**src/rtl/multi_mode_game_counter_pkg.sv**
```systemverilog
// Shared types for the multi-mode game counter.
//   ctl_e : step selection carried on the control bus
//   who_e : which tally ended the game; also the game-state encoding
package game_counter_pkg;

    typedef enum logic [1:0] {
        CTL_INC1 = 2'b00,
        CTL_INC2 = 2'b01,
        CTL_DEC1 = 2'b10,
        CTL_DEC2 = 2'b11
    } ctl_e;

    typedef enum logic [1:0] {
        WHO_NONE   = 2'b00,
        WHO_LOSER  = 2'b01,
        WHO_WINNER = 2'b10
    } who_e;

endpackage

```
**src/rtl/multi_mode_game_counter_if.sv**
```systemverilog
// Bus between a game controller (master) and the counter (slave).
//   master drives : init, load, en, control
//   slave drives  : count, winner, loser, count_winner, count_loser, gameover, who
interface multi_mode_game_counter_if #(
    parameter int WIDTH   = 4,
    parameter int TALLY_W = 4
);
    logic               init;
    logic [WIDTH-1:0]   load;
    logic               en;
    logic [1:0]         control;
    logic [WIDTH-1:0]   count;
    logic               winner;
    logic               loser;
    logic [TALLY_W-1:0] count_winner;
    logic [TALLY_W-1:0] count_loser;
    logic               gameover;
    logic [1:0]         who;

    modport master (
        output init, load, en, control,
        input  count, winner, loser, count_winner, count_loser, gameover, who
    );

    modport slave (
        input  init, load, en, control,
        output count, winner, loser, count_winner, count_loser, gameover, who
    );
endinterface

```
**src/rtl/multi_mode_game_counter_tally.sv**
```systemverilog
// Saturating event tally for one side of the game.
//   clk, rst  : clock, synchronous active-high reset
//   clr       : clear tally (new game)
//   inc       : one event this cycle
//   tally     : events counted, saturates at WIN_LIMIT
//   hit_limit : this cycle's increment brings the tally to WIN_LIMIT
module game_tally #(
    parameter int TALLY_W   = 4,
    parameter int WIN_LIMIT = 15
) (
    input  logic               clk,
    input  logic               rst,
    input  logic               clr,
    input  logic               inc,
    output logic [TALLY_W-1:0] tally,
    output logic               hit_limit
);
    localparam logic [TALLY_W-1:0] LIMIT      = TALLY_W'(WIN_LIMIT);
    localparam logic [TALLY_W-1:0] LIMIT_LESS = TALLY_W'(WIN_LIMIT - 1);

    always_ff @(posedge clk) begin
        if (rst) begin
            tally <= '0;
        end else if (clr) begin
            tally <= '0;
        end else if (inc && (tally != LIMIT)) begin
            tally <= tally + 1'b1;
        end
    end

    // Lets the game-state register set on the same edge the tally lands on the limit.
    assign hit_limit = inc && !clr && (tally == LIMIT_LESS);

endmodule

```
**src/rtl/multi_mode_game_counter.sv**
```systemverilog
// Multi-mode game counter: WIDTH-bit up/down counter stepping +1/+STEP_BIG/-1/-STEP_BIG,
// with WINNER (hit all-ones) / LOSER (hit zero) pulses, saturating tallies and game-over.
//   clk, rst : clock, synchronous active-high reset
//   bus      : slave side of multi_mode_game_counter_if (init/load/en/control in,
//              count/winner/loser/count_winner/count_loser/gameover/who out)
//
// Game state (encoded as who_e so WHO comes straight off the register):
//   state      | meaning
//   WHO_NONE   | game in play, counter steps on en
//   WHO_WINNER | winner tally reached the limit, counter frozen
//   WHO_LOSER  | loser tally reached the limit, counter frozen
module multi_mode_game_counter
    import game_counter_pkg::*;
#(
    parameter int WIDTH     = 4,
    parameter int STEP_BIG  = 2,
    parameter int TALLY_W   = 4,
    parameter int WIN_LIMIT = 15,
    parameter bit WRAP      = 1'b1
) (
    input logic                     clk,
    input logic                     rst,
    multi_mode_game_counter_if.slave bus
);
    localparam logic [WIDTH-1:0] MAX    = '1;
    localparam logic [WIDTH:0]   ONE_W  = (WIDTH+1)'(1);
    localparam logic [WIDTH:0]   STEP_W = (WIDTH+1)'(STEP_BIG);

    logic [WIDTH-1:0] count_q;
    logic             winner_q;
    logic             loser_q;
    logic [WIDTH:0]   sum;
    logic [WIDTH-1:0] next_count;
    logic             step_go;
    logic             win_ev;
    logic             los_ev;
    logic             win_hit;
    logic             los_hit;
    who_e             state;
    who_e             state_next;

    // Extra bit catches carry on increments and borrow on decrements alike.
    always_comb begin
        sum = {1'b0, count_q};
        case (ctl_e'(bus.control))
            CTL_INC1: sum = {1'b0, count_q} + ONE_W;
            CTL_INC2: sum = {1'b0, count_q} + STEP_W;
            CTL_DEC1: sum = {1'b0, count_q} - ONE_W;
            CTL_DEC2: sum = {1'b0, count_q} - STEP_W;
            default:  sum = {1'b0, count_q};
        endcase
        if (WRAP || !sum[WIDTH]) begin
            next_count = sum[WIDTH-1:0];
        end else if (bus.control[1]) begin
            next_count = '0;
        end else begin
            next_count = MAX;
        end
    end

    assign step_go = !bus.init && (state == WHO_NONE) && bus.en;
    // A clamped step that stays on MAX/0 is not an event.
    assign win_ev  = step_go && (next_count == MAX) && (next_count != count_q);
    assign los_ev  = step_go && (next_count == '0)  && (next_count != count_q);

    always_ff @(posedge clk) begin
        if (rst) begin
            count_q  <= '0;
            winner_q <= 1'b0;
            loser_q  <= 1'b0;
        end else if (bus.init) begin
            count_q  <= bus.load;
            winner_q <= 1'b0;
            loser_q  <= 1'b0;
        end else begin
            if (step_go) begin
                count_q <= next_count;
            end
            winner_q <= win_ev;
            loser_q  <= los_ev;
        end
    end

    game_tally #(
        .TALLY_W   (TALLY_W),
        .WIN_LIMIT (WIN_LIMIT)
    ) u_tally_winner (
        .clk       (clk),
        .rst       (rst),
        .clr       (bus.init),
        .inc       (win_ev),
        .tally     (bus.count_winner),
        .hit_limit (win_hit)
    );

    game_tally #(
        .TALLY_W   (TALLY_W),
        .WIN_LIMIT (WIN_LIMIT)
    ) u_tally_loser (
        .clk       (clk),
        .rst       (rst),
        .clr       (bus.init),
        .inc       (los_ev),
        .tally     (bus.count_loser),
        .hit_limit (los_hit)
    );

    always_ff @(posedge clk) begin
        if (rst) begin
            state <= WHO_NONE;
        end else begin
            state <= state_next;
        end
    end

    always_comb begin
        state_next = state;
        if (bus.init) begin
            state_next = WHO_NONE;
        end else if (state == WHO_NONE) begin
            if (win_hit) begin
                state_next = WHO_WINNER;
            end else if (los_hit) begin
                state_next = WHO_LOSER;
            end
        end
    end

    always_comb begin
        bus.gameover = (state != WHO_NONE);
        bus.who      = state;
    end

    assign bus.count  = count_q;
    assign bus.winner = winner_q;
    assign bus.loser  = loser_q;

endmodule

```
**src/flat_wrapper.sv**
```systemverilog
// flat-port wrapper written by rule: the top's interface ports become plain ports
module multi_mode_game_counter_flat import game_counter_pkg::*;
#(
    parameter int WIDTH     = 4,
    parameter int STEP_BIG  = 2,
    parameter int TALLY_W   = 4,
    parameter int WIN_LIMIT = 15,
    parameter bit WRAP      = 1'b1
)
  (clk, rst, bus_init, bus_load, bus_en, bus_control, bus_count, bus_winner, bus_loser, bus_count_winner, bus_count_loser, bus_gameover, bus_who);
  multi_mode_game_counter_if #(.WIDTH(WIDTH), .TALLY_W(TALLY_W)) bus_i ();
  input logic clk;
  input logic rst;
  input wire logic [$bits(bus_i.init)-1:0] bus_init;
  input wire logic [$bits(bus_i.load)-1:0] bus_load;
  input wire logic [$bits(bus_i.en)-1:0] bus_en;
  input wire logic [$bits(bus_i.control)-1:0] bus_control;
  output wire logic [$bits(bus_i.count)-1:0] bus_count;
  output wire logic [$bits(bus_i.winner)-1:0] bus_winner;
  output wire logic [$bits(bus_i.loser)-1:0] bus_loser;
  output wire logic [$bits(bus_i.count_winner)-1:0] bus_count_winner;
  output wire logic [$bits(bus_i.count_loser)-1:0] bus_count_loser;
  output wire logic [$bits(bus_i.gameover)-1:0] bus_gameover;
  output wire logic [$bits(bus_i.who)-1:0] bus_who;
  assign bus_i.init = bus_init;
  assign bus_i.load = bus_load;
  assign bus_i.en = bus_en;
  assign bus_i.control = bus_control;
  assign bus_count = bus_i.count;
  assign bus_winner = bus_i.winner;
  assign bus_loser = bus_i.loser;
  assign bus_count_winner = bus_i.count_winner;
  assign bus_count_loser = bus_i.count_loser;
  assign bus_gameover = bus_i.gameover;
  assign bus_who = bus_i.who;
  multi_mode_game_counter #(.WIDTH(WIDTH), .STEP_BIG(STEP_BIG), .TALLY_W(TALLY_W), .WIN_LIMIT(WIN_LIMIT), .WRAP(WRAP)) u_core (.clk(clk), .rst(rst), .bus(bus_i));
endmodule
```
**config.mk**
```make
export PLATFORM = ihp-sg13g2
export DESIGN_NAME = multi_mode_game_counter_flat
export DESIGN_NICKNAME = d
export VERILOG_FILES = /design/src/rtl/multi_mode_game_counter_pkg.sv /design/src/rtl/multi_mode_game_counter_if.sv /design/src/rtl/multi_mode_game_counter_tally.sv /design/src/rtl/multi_mode_game_counter.sv /design/src/flat_wrapper.sv
export SDC_FILE = /design/constraint.sdc
export NUM_CORES = 1
export LEC_CHECK = 0
export BUFFER_PORTS_ARGS = -buffer_cell sg13g2_buf_2
export CORE_MARGIN = 20
export CORE_UTILIZATION = 35
export CTS_CLUSTER_DIAMETER = 50
export DETAILED_ROUTE_END_ITERATION = 12
export PLACE_DENSITY = 0.61
export SLEW_MARGIN = 20
export SYNTH_ARGS = -nofsm -noshare
export SYNTH_HDL_FRONTEND = slang
export SYNTH_SLANG_ARGS = --single-unit
```
**constraint.sdc**
```tcl
create_clock -name clk -period 3.7 [get_ports clk]
set_clock_uncertainty 0.15 [all_clocks]
set_input_delay 0.37 -clock clk [delete_from_list [all_inputs] [get_ports clk]]
set_output_delay 0.37 -clock clk [all_outputs]
set_load 0.02 [all_outputs]
```
# ---- After elaboration in Yosys (flattened, before gate mapping)
# Index checks and enable logic that the tools add are counted.
dict set report op_classes {
  add_sub_neg 6
  n_eq_ne 9
  mux 5
  n_reduce_logical 21
}
# op n
set ops {}
lappend ops {{4-bit case mux with 4 select lines} 1}
lappend ops {{4-bit by 1-bit adder with 4-bit output, second input constant} 3}
lappend ops {{4-bit == test, second input constant} 3}
lappend ops {{1-bit logical AND} 12}
lappend ops {{4-bit 2-to-1 mux} 2}
lappend ops {{4-bit != test, second input constant} 2}
lappend ops {{2-bit nonzero test} 3}
lappend ops {{4-bit by 2-bit adder with 4-bit output, second input constant} 1}
lappend ops {{2-bit == test, second input constant} 2}
lappend ops {{2-bit zero test} 2}
lappend ops {{4-bit zero test} 1}
lappend ops {{2-bit 2-to-1 mux} 2}
lappend ops {{4-bit != test} 1}
lappend ops {{4-bit by 1-bit subtractor with 4-bit output, second input constant} 1}
lappend ops {{4-bit by 2-bit subtractor with 4-bit output, second input constant} 1}
lappend ops {{2-bit by 1-bit == test with 1-bit output, second input constant} 1}
lappend ops {{2-bit AND reduction} 1}
lappend ops {{2-bit OR reduction} 1}
lappend ops {{1-bit zero test} 1}
dict set report totals {
  ff_bits 16
  input_bits 10
}

# ---- Logic depth before layout (Yosys ltp)
# Gate-level depths: netlist of run 1.
dict set report logic_depth {
  word_depth 9
  ltp_mapped 8
  ltp_nobuf 6
}

# ---- Cells and area by module
# A second synthesis of run 1 with hierarchy kept.
dict set report hier_totals {
  hier_cells 114
  area_unflattened_um2 1785.4
}
# mod n_inst cells_per_inst area_per_inst_um2 seq_area_each_um2
set by_module_without_submodules {}
lappend by_module_without_submodules {multi_mode_game_counter 1 66 1016.1 391.9}
lappend by_module_without_submodules {game_tally 2 24 384.7 196.0}

# ---- Worst setup path after synthesis of run 1
# Ideal clock, no wire load.
dict set report synth_path {
  path_type {in2reg}
  start {input bus_control[1]}
  end {register u_core.u_tally_loser.tally[2]}
  setup_ps 138
  arrival_ps 1201
  setup_slack_ps 2211
  cell_stages 7
  path_buffers 1
  path_cell_list {buf_16 > nand2b_1 > mux2_1 > nor2_2 > xnor2_1 > nand4_1 > a221oi_1}
}
dict set report synth_via {
  elab_chain_cells 6
  elab_cells_between_ends 10
  classes_between {eq/ne (4); mux (1); reduce/logical (5)}
}
# element line
set synth_lines {}
lappend synth_lines {{start: declaration} flat_wrapper.sv:17} ;# input wire logic [$bits(bus_i.control)-1:0] bus_control;
lappend synth_lines {{2-bit == test, or another cell as far along} multi_mode_game_counter.sv:45} ;# case (ctl_e'(bus.control))
lappend synth_lines {{4-bit case mux with 4 select lines *} multi_mode_game_counter.sv:45}
lappend synth_lines {{4-bit zero test} multi_mode_game_counter.sv:64} ;# assign los_ev = step_go && (next_count == '0) && (next_count != count_q);
lappend synth_lines {{1-bit logical AND} multi_mode_game_counter.sv:64}
lappend synth_lines {{1-bit logical AND *} multi_mode_game_counter.sv:64}
lappend synth_lines {{1-bit logical AND *} multi_mode_game_counter_tally.sv:26} ;# end else if (inc && (tally != LIMIT)) begin
lappend synth_lines {{end signal: assignment} multi_mode_game_counter_tally.sv:27} ;# tally <= tally + 1'b1;
lappend synth_lines {{end: declaration} multi_mode_game_counter_tally.sv:15} ;# output logic [TALLY_W-1:0] tally,
# Mark *: on every way between the ends. The rest lies on a longest branch, timed or not.
# A chain may end at the register's enable or synchronous reset.

# ---- Worst setup path after layout of run 1
dict set report layout_path {
  start {register u_core.count_q[1], in the netlist u_core.bus.count[1]}
  end {register u_core.u_tally_loser.tally[2]}
}
dict set report layout_via {
  elab_chain_cells 6
  elab_cells_between_ends 10
  classes_between {add/sub (4); eq/ne (1); mux (1); reduce/logical (4)}
}
# element line
set layout_lines {}
lappend layout_lines {{start: declaration} multi_mode_game_counter.sv:29} ;# logic [WIDTH-1:0] count_q;
lappend layout_lines {{start signal: assignment} multi_mode_game_counter.sv:72} ;# count_q <= bus.load;
lappend layout_lines {{start signal: assignment} multi_mode_game_counter.sv:77} ;# count_q <= next_count;
lappend layout_lines {{4-bit by 2-bit subtractor with 4-bit output, or another cell as far along} multi_mode_game_counter.sv:49} ;# CTL_DEC2: sum = {1'b0, count_q} - STEP_W;
lappend layout_lines {{4-bit case mux with 4 select lines} multi_mode_game_counter.sv:45}
lappend layout_lines {{4-bit zero test} multi_mode_game_counter.sv:64}
lappend layout_lines {{1-bit logical AND} multi_mode_game_counter.sv:64}
lappend layout_lines {{1-bit logical AND *} multi_mode_game_counter.sv:64}
lappend layout_lines {{1-bit logical AND *} multi_mode_game_counter_tally.sv:26}
# Marked as above.

==> summary.md, run 1 <==
| Metric | Value |
|---|---|
| Status | `complete, no violations` |
| Metal3 wire length | `1690 um` |
| Hold Crit Class | `reg -> reg` |
| Port bufs | `26` |
| Max Root-Sink Buffers | `2` |
| Antenna violations before repair | `0` |
| Number of vias per cell | `5.76` |
| Die area | `0.0135 mm2` |
| Static Leakage | `201 nW` |
| Final slew viol count | `0` |
| Wire per inst | `20.4 um` |
| DRT Pass-1 Iters | `4` |
| FF+latch count, synth | `16` |
| TAP cells | `0` |
| Synth Cell Area | `0.00204 mm2` |
| Cell taking the most area after synthesis | `dfrbpq_1` |
| Sequential-to-total area share from yosys stat | `38.4%` |
| Arrival time worst endpoint | `1.58 ns` |
| Synth Area per Inst | `15.0 um2` |
| R2r startpoint | `u_core.bus.count[1]` |
| Initial Util | `37.5%` |
| DP HPWL | `3050 um` |
| Worst-skew pair later-pin latency | `0.18 ns` |
| Crit-path leading delay family | `buffers and inverters` |
| RSZ-0062 raised after global routing | `no` |
| Critical Path RT | `3.59 ns` |
| Vias in the first global route | `1,048` |
| WL Metal4 | `121 um` |
| Max VDD drop | `0.00101 V` |
| Placeable Area | `0.00545 mm2` |
| Diode count | `0` |
| GRT Total Usage | `4.08%` |
| Die width | `116 um` |
| Pin count of the biggest net entering global routing | `9` |
| Grt ovf | `0` |
| Total Neg Setup Slack | `0 ns` |
| Post-CTS Setup Bufs | `0` |
| Finish-stage setup viols | `0` |
| CP endpoint kind | `register` |
| Worst Hold Launch | `u_core.bus.who[1]` |
| Detailed Route Iter0 Violations | `80` |
| Core Rows | `19` |
| Startpoint types | `register` |
| Critical Setup Path Class | `reg -> reg` |
| Post-cts resize count | `0` |
| Routed WL | `3720 um` |
| Worst r2r path cells | `7` |
| GP Congestion | `0.522` |
| TritonCTS clock tree | `built` |
| Slowest stage cell, crit path | `mux2_1` |
| Worst-Margin Slew | `0.303 ns` |
| CP max FO | `8` |
| Crit path from | `u_core.bus.count[1]` |
| Post-synth cell types | `35` |
| Clk sink count | `16` |
| H-tree lvl count | `2` |
| Max-fanout violation count | `0` |
| Via count | `1,049` |
| Final worst-path cycle share | `45.5%` |
| Clk slew on worst S/H paths | `0.04 ns` |
| I/O pins | `27` |
| Most used cell along the critical path | `buf_1` |
| Max Cap Viol | `0` |
| Worst path bufs/invs | `2` |
| Slew headroom | `87.9%` |
| Die Height | `116 um` |
| Area Growth Syn to Fin | `15.7%` |
| TritonCTS buffer count | `5` |
| Critical Path, Cell by Cell | `buf_1 > buf_1 > mux2_1 > nor2_2 > xnor2_1 > nand4_1 > a221oi_1` |
| Tmin final | `1.68 ns` |
| YS warnings | `1` |
| Min Hold Slack | `0.158 ns` |
| DRT Metal2 WL | `1910 um` |
| CTS hold repair buffers | `0` |
| CTS root buffer | `buf_4` |
| Antenna Violating Nets Remaining | `0` |
| Fmax | `0.594 GHz` |
| Hold Crit Depth | `2` |
| Top-area cell type share of the netlist area | `38.4%` |
| Share of layout cells above drive strength 1 | `20.9%` |
| CP Depth | `7` |
| Slowest stage delay, CP | `0.22 ns` |
| Total Power | `0.383 mW` |
| Fin. Hold Viols | `0` |
| Global-route wire length before repair | `6290 um` |
| Largest cells by area after synthesis | `dfrbpq_1, nor2_1, nand2b_1` |
| Residual DRC | `0` |
| Synth Instances | `136` |
| Pwr dens | `162 mW/mm2` |
| # nets final | `194` |
## final timing paths
path / slack [ns] / endpoint
min: 0.16 / u_core.bus.who[1]
max: 2.02 / u_core.u_tally_loser.tally[2]
min reg2reg: 0.16 / u_core.bus.who[1]
max reg2reg: 2.02 / u_core.u_tally_loser.tally[2]
## metrics by stage
| stage | std cells | area, um2 | util, % | worst slack [ns] |
|---|---|---|---|---|
| after global placement | 177 | 2290 | 42.1 | 1.98 |
| final | 182 | 2360 | 43.4 | 2.02 |
| after global routing | 182 | 2360 | 43.4 | 1.87 |
| after detailed placement | 177 | 2290 | 42.1 | 1.94 |
| after floorplan | 151 | 2150 | - | 2.21 |
| after CTS | 182 | 2360 | 43.4 | 2.03 |
## state kept, by name, indices dropped and copies added, names as in the netlist
register	cells
u_core.bus.winner	1
u_core.u_tally_winner.tally	4
u_core.bus.who	2
u_core.bus.count	4
u_core.bus.loser	1
u_core.u_tally_loser.tally	4
## Yosys cell counts (all sizes together)
master / count
and3: 1
nor3: 8
and4: 1
mux2: 3
nor2: 15
xnor2: 2
xor2: 6
nor4: 2
nor2b: 5
a21oi: 9
a22oi: 2
nand3: 7
nand3b: 3
dlygate4sd1: 1
o21ai: 8
a21o: 1
nand4: 3
inv: 12
a221oi: 4
buf: 6
or2: 2
or4: 2
tiehi: 1
nand2: 5
nand2b: 11
dfrbpq: 16
## layer usage
layer,vias to the layer above,GRT usage (%),share of wire (%)
Metal2,460,10.3,51
Metal1,558,-,-
Metal3,31,6.43,45
Metal5,-,0,0
Metal4,0,0,3.3
## cell usage in the layout (no fill, tap or decap), drive strengths merged
master / count
o21ai: 8
nand2: 5
a221oi: 4
a22oi: 2
nand4: 3
nor2b: 5
and3: 1
nor3: 8
or2: 2
tiehi: 16
nor4: 2
nand2b: 11
and4: 1
inv: 12
buf: 38
dfrbpq: 16
mux2: 3
nand3: 7
xnor2: 2
xor2: 6
or4: 2
a21oi: 9
nand3b: 3
nor2: 15
a21o: 1
## worst register-to-register path, stage by stage, from the launching register on
cell and delay (ns):
dfrbpq_1 0.21, buf_1 0.16, buf_1 0.19, mux2_1 0.22
nor2_2 0.09, xnor2_1 0.20, nand4_1 0.16, a221oi_1 0.16
## cells by family (layout without fill, tap and decap cells)
group	Yosys count	in the layout	synth area share, %
xor+xnor	8	8	5.68
simple gates	65	65	30.0
mux	3	3	2.66
compound gates	24	24	12.3
buf+inv	19	50	10.6
other cells	1	16	0.355
flops	16	16	38.4
## layout make-up
class	count	area [um2]
sequential	16	784
multi-input combinational	100	1040
fill	341	3080
tie	16	116
timing repair buffer	33	287
clock buffer	5	72.6
inverter	12	68.9
## power breakdown
| group | switching, mW | internal, mW |
|---|---|---|
| clock network | 0.0398 | 0.0495 |
| registers | 0.00317 | 0.238 |
| logic | 0.0302 | 0.0222 |
| total | 0.0732 | 0.310 |
Power figures use the tool's default switching activity.
==> inputs of run 2 (changes only) <==
Settings changed: PLACE_DENSITY 0.61 to 0.63.
Clock period 3.7 ns to 1.5 ns, I/O delays scaled along.
==> summary.md, run 2 (synthesized netlist as in run 1, its figures left out) <==
| Metric | Value |
|---|---|
| Pwr dens | `391 mW/mm2` |
| Slowest stage delay, CP | `0.22 ns` |
| Routed WL | `3940 um` |
| CTS root buffer | `buf_4` |
| Share of layout cells above drive strength 1 | `22.9%` |
| R2R Setup Slk | `0.1 ns` |
| Placeable Area | `0.00545 mm2` |
| Initial Util | `37.5%` |
| H-tree lvl count | `2` |
| GRT Total Usage | `4.05%` |
| Static Leakage | `194 nW` |
| Grt ovf | `0` |
| Max VDD drop | `0.00427 V` |
| Startpoint types | `register` |
| Crit-path leading delay family | `simple AND/OR/NAND/NOR gates` |
| Worst path bufs/invs | `2` |
| Max Cap Viol | `0` |
| Fmax | `0.712 GHz` |
| Residual DRC | `0` |
| Worst-skew pair later-pin latency | `0.18 ns` |
| Most frequent cells in the layout | `buf_2, tiehi, dfrbpq_1` |
| I/O pins | `27` |
| Vias in the first global route | `1,044` |
| Hold Crit Class | `in -> reg` |
| Max-fanout violation count | `0` |
| TAP cells | `0` |
| Most common cell after layout, fill and taps aside | `buf_2` |
| Post-placement worst setup slack | `0.0530 ns` |
| Slew headroom | `92.7%` |
| # nets final | `204` |
| Antenna Violating Nets Remaining | `0` |
| Status | `complete, no violations` |
| CP max FO | `8` |
| Die width | `116 um` |
| Fin. Hold Viols | `0` |
| Tmin final | `1.40 ns` |
| CP endpoint kind | `register` |
| Global-route wire length before repair | `6210 um` |
| Finish-stage setup viols | `0` |
| Final slew viol count | `0` |
| Port bufs | `26` |
| Die Height | `116 um` |
| Antenna violations before repair | `0` |
| Diode count | `0` |
| Critical Path, Cell by Cell | `buf_2 > nor2b_1 > a22oi_1 > nor3_2 > nand4_1 > buf_1 > mux2_1 > nor2_1` |
| Worst setup margin | `0.0954 ns` |
| Critical Path RT | `1.41 ns` |
| Pin count of the biggest net entering global routing | `9` |
| Area Growth Syn to Fin | `20.4%` |
| GP Congestion | `0.530` |
| DRT Pass-1 Iters | `4` |
| Arrival time worst endpoint | `1.31 ns` |
| Worst-Margin Slew | `0.183 ns` |
| Final worst-path cycle share | `93.6%` |
| TritonCTS clock tree | `built` |
| Slowest stage cell, crit path | `dfrbpq_2` |
| Clk slew on worst S/H paths | `0.04 ns` |
| Critical Setup Path Class | `reg -> reg` |
| Clk sink count | `16` |
| Total Neg Setup Slack | `0 ns` |
| Detailed Route Iter0 Violations | `57` |
| Number of vias per cell | `5.64` |
| RSZ-0062 raised after global routing | `no` |
| Core Rows | `19` |
| Wire per inst | `20.5 um` |
| TritonCTS buffer count | `5` |
| DP HPWL | `3150 um` |
| Die area | `0.0135 mm2` |
| Via count | `1,082` |
| Max Root-Sink Buffers | `2` |
## run 2: cell count changes in the layout (fill, tap and decap cells not counted)
| cell | change |
|---|---|
| buf_1 | +5 |
| buf_2 | +4 |
| dfrbpq_1 | -1 |
| dfrbpq_2 | +1 |
| dlygate4sd3_1 | +1 |
| nand2b_1 | -1 |
| nand2b_2 | +1 |
## run 2: timing repair
action | CTS | global route
resized for setup | 0 | 4
setup buffers | 0 | 5
setup endpoints to repair | 0 | 5
hold buffers | 1 | 0
hold endpoints to repair | 4 | 0
## run 2: final cells by class
cell class	instances	area, um2
fillers	348	2990
tie cells	16	116
inverters	12	68.9
repair buffers	43	376
clock buffers	5	72.6
multi-input cells	100	1040
flip-flops and latches	16	786
## run 2: per-stage QoR
stage | area (um2) | instances | hold WS (ns) | utilization, % | total power [mW]
2_1_floorplan | 2150 | 151 | 0.0559 | - | 0.713
3_3_place_gp | 2320 | 181 | 0.154 | 42.6 | 0.735
3_5_place_dp | 2320 | 181 | 0.156 | 42.6 | 0.738
4_1_cts | 2410 | 187 | 0.0396 | 44.3 | 0.962
5_1_grt | 2460 | 192 | 0.0359 | 45.2 | 1.00
6_report | 2460 | 192 | 0.0452 | 45.2 | 0.963
## run 2: worst reg2reg max path, stage by stage (launching register included)
cell and delay (ns):
dfrbpq_2 0.22, buf_2 0.12, nor2b_1 0.10, a22oi_1 0.11, nor3_2 0.14, nand4_1 0.14
buf_1 0.11, mux2_1 0.12, nor2_1 0.06
## run 2: where the power goes
group / total, mW / internal [mW] / switching (mW)
Sequential: 0.599 / 0.589 / 0.0108
Combinational: 0.144 / 0.0666 / 0.0774
Clock: 0.219 / 0.122 / 0.0973
Total: 0.963 / 0.777 / 0.185
## run 2: per-layer routing
layer | vias up | global-route usage (%) | wire length, um
Metal1 | 574 | - | -
Metal2 | 492 | 10.6 | 2130
Metal3 | 16 | 6.20 | 1730
Metal4 | 0 | 0 | 78
Metal5 | - | 0 | 0
## run 2: worst paths after layout
kind	startpoint	end	depth (start not counted)
hold reg to reg	u_core.bus.who[1]	u_core.bus.who[1]	2
setup / recovery	u_core.bus.count[1]	u_core.u_tally_winner.tally[2]	8
setup reg to reg	u_core.bus.count[1]	u_core.u_tally_winner.tally[2]	8
hold / removal	bus_load[1]	u_core.bus.count[1]	4
==> inputs of run 3 (changes only) <==
Settings changed: PLACE_DENSITY 0.63 to 0.64, SYNTH_HIERARCHICAL set to 1.
==> summary.md, run 3 <==
| Metric | Value |
|---|---|
| Status | `complete, no violations` |
| Slowest stage delay, CP | `0.23 ns` |
| Internal Power | `0.754 mW` |
| Antenna Violating Nets Remaining | `0` |
| TAP cells | `0` |
| Max Root-Sink Buffers | `2` |
| H-tree lvl count | `2` |
| Fmax | `0.706 GHz` |
| Die Height | `111 um` |
| Worst-Margin Slew | `0.192 ns` |
| Critical Path, Cell by Cell | `nand2b_1 > nor4_1 > a21oi_2 > nor3_2 > buf_1 > buf_1 > nand3_1 > nand3_1 > o21ai_1` |
| YS warnings | `6` |
| Clock power share | `24.3%` |
| CP max FO | `7` |
| GRT Total Usage | `4.15%` |
| Most common cell after layout, fill and taps aside | `buf_2` |
| Worst-skew pair later-pin latency | `0.18 ns` |
| Diode count | `0` |
| Top-area cell type share of the netlist area | `43.9%` |
| Number of vias per cell | `5.33` |
| Total Power | `0.917 mW` |
| Global-route wire length before repair | `5460 um` |
| Largest cells by area after synthesis | `dfrbpq_1, a21oi_1, o21ai_1` |
| Fin. Hold Viols | `0` |
| Post-synth top cells | `dfrbpq_1, a21oi_1, o21ai_1, inv_1, nand3_1` |
| Die width | `111 um` |
| Startpoint types | `register` |
| Synth Area per Inst | `15.7 um2` |
| Routed WL | `3450 um` |
| DP HPWL | `2700 um` |
| Placeable Area | `0.00483 mm2` |
| Placed Area | `0.00213 mm2` |
| R2R Setup Slk | `0.08 ns` |
| Slowest stage cell, crit path | `dfrbpq_2` |
| Initial Util | `36.9%` |
| Slew headroom | `92.3%` |
| CP endpoint kind | `register` |
| Area Growth Syn to Fin | `29.9%` |
| Grt ovf | `0` |
| Most frequent cells in the layout | `buf_2, tiehi, dfrbpq_1` |
| Antenna violations before repair | `0` |
| Clk slew on worst S/H paths | `0.04 ns` |
| Sw Share | `17.8%` |
| Final worst-path cycle share | `94.5%` |
| Hold Crit Depth | `3` |
| R2r startpoint | `u_core/bus.count[0]` |
| Top FF cell, synth | `dfrbpq_1` |
| Hold EP | `u_core/bus.count[2]` |
| Die area | `0.0124 mm2` |
| Pwr dens | `396 mW/mm2` |
| FF-to-FF End | `u_core/u_tally_loser/tally[2]` |
| Worst r2r path cells | `9` |
| Final slew viol count | `0` |
| Pin count of the biggest net entering global routing | `9` |
| Core Rows | `18` |
| FF+latch count, synth | `16` |
| Port bufs | `26` |
| Arrival time worst endpoint | `1.34 ns` |
| Synth Cell Area | `0.00179 mm2` |
| Finish-stage setup viols | `0` |
| # nets final | `181` |
| Top-count cell post-synth | `dfrbpq_1` |
| CTS root buffer | `buf_4` |
| Sequential-to-total area share from yosys stat | `43.9%` |
| Static Leakage | `166 nW` |
| Tmin final | `1.42 ns` |
| Share of layout cells above drive strength 1 | `33.1%` |
| GP Congestion | `0.485` |
| Seq pwr share | `65.1%` |
| Wire per inst | `20.4 um` |
| Critical Setup Path Class | `reg -> reg` |
| Worst Hold Launch | `bus_load[2]` |
| Sw Pwr | `0.163 mW` |
| Comb pwr share | `10.6%` |
| RSZ-0062 raised after global routing | `no` |
| Via count | `900` |
| Max VDD drop | `0.00280 V` |
| TritonCTS buffer count | `5` |
| Cell taking the most area after synthesis | `dfrbpq_1` |
| Clk sink count | `16` |
| Critical Path RT | `1.42 ns` |
| Vias in the first global route | `942` |
| Synth Instances | `114` |
| Max-fanout violation count | `0` |
| Max Cap Viol | `0` |
| TritonCTS clock tree | `built` |
| Detailed Route Iter0 Violations | `45` |
| Design area | `0.00232 mm2` |
| DRT Pass-1 Iters | `4` |
| Post-synth cell types | `26` |
| Hold Crit Class | `in -> reg` |
| Residual DRC | `0` |
| I/O pins | `27` |
==> run 3: cell count changes after synthesis, sizes merged, moves of 4 or more <==
cell,previous run,this run
o21ai,8,12
a221oi,4,0
a21oi,9,14
nor4,2,7
buf,6,2
and2,0,5
nor2,15,4
xor2,6,1
nand2b,11,3
==> run 3: timing repair <==
action | in CTS | in global routing
hold buffers | 3 | 0
gates cloned | 0 | 0
pin swaps | 0 | 1
setup endpoints to repair | 1 | 6
setup buffers | 0 | 2
gates resized for setup | 1 | 9
endpoints found under the hold margin | 2 | 0
==> run 3: per-layer routing <==
metal | vias up | routed length (um) | track usage, %
Metal1 | 505 | - | -
Metal2 | 384 | 1950 | 10.4
Metal3 | 11 | 1450 | 6.69
Metal4 | 0 | 51 | 0
Metal5 | - | 0 | 0
==> run 3: worst max path at each step <==
stage | to | cells past startpoint | startpoint
floorplan | u_core/bus.who[0] | 10 | u_core/bus.count[0]
global placement | u_core/bus.who[0] | 10 | bus_control[1]
finish | u_core/u_tally_loser/tally[2] | 9 | u_core/bus.count[0]
detailed placement | u_core/bus.who[0] | 10 | bus_control[1]
global route | u_core/u_tally_loser/tally[2] | 9 | u_core/bus.count[0]
CTS | u_core/u_tally_winner/tally[1] | 8 | u_core/bus.count[0]
==> run 3: power by group through the flow <==
stage / combinational (mW) / sequential, mW / clock, mW
floorplan: 0.0526 / 0.606 / 0
global placement: 0.0845 / 0.601 / 0
global route: 0.107 / 0.598 / 0.252
detailed placement: 0.0856 / 0.601 / 0
CTS: 0.0911 / 0.595 / 0.232
finish: 0.0968 / 0.598 / 0.223
==> run 3: layout make-up <==
cell class,instances,area (um2)
multi-input combinational,83,931
tie,16,116
fill,301,2510
inverter,10,54.4
sequential,16,787
timing repair buffer,39,357
clock buffer,5,72.6
==> run 3: through the flow <==
stage	instances	setup WS (ns)	hold WS [ns]	TNS [ns]	util (%)
floorplan	127	0.0152	0.0499	0	-
CTS	167	0.0365	0.00490	0	46.7
detailed placement	159	-0.0308	0.167	-0.0308	44.0
global placement	159	0.00253	0.160	0	44.0
global route	169	0.00531	0.00539	0	48.0
finish	169	0.0830	0.0147	0	48.0
==> run 3: kinds of logic after synthesis <==
family / Yosys count / synth area share, %
buf+inv: 12 / 5.69
xor+xnor: 4 / 3.25
simple gates: 50 / 29.7
compound gates: 28 / 15.2
flops: 16 / 43.9
mux: 1 / 1.02
other cells: 3 / 1.22
==> run 3: critical path, delay by kind of cell, from the launching register on <==
family | cells | cell delay (ns)
DFF | 1 | 0.23
buffers and inverters | 2 | 0.18
and+or+nand+nor | 5 | 0.62
AOI/OAI and AO/OA | 2 | 0.13
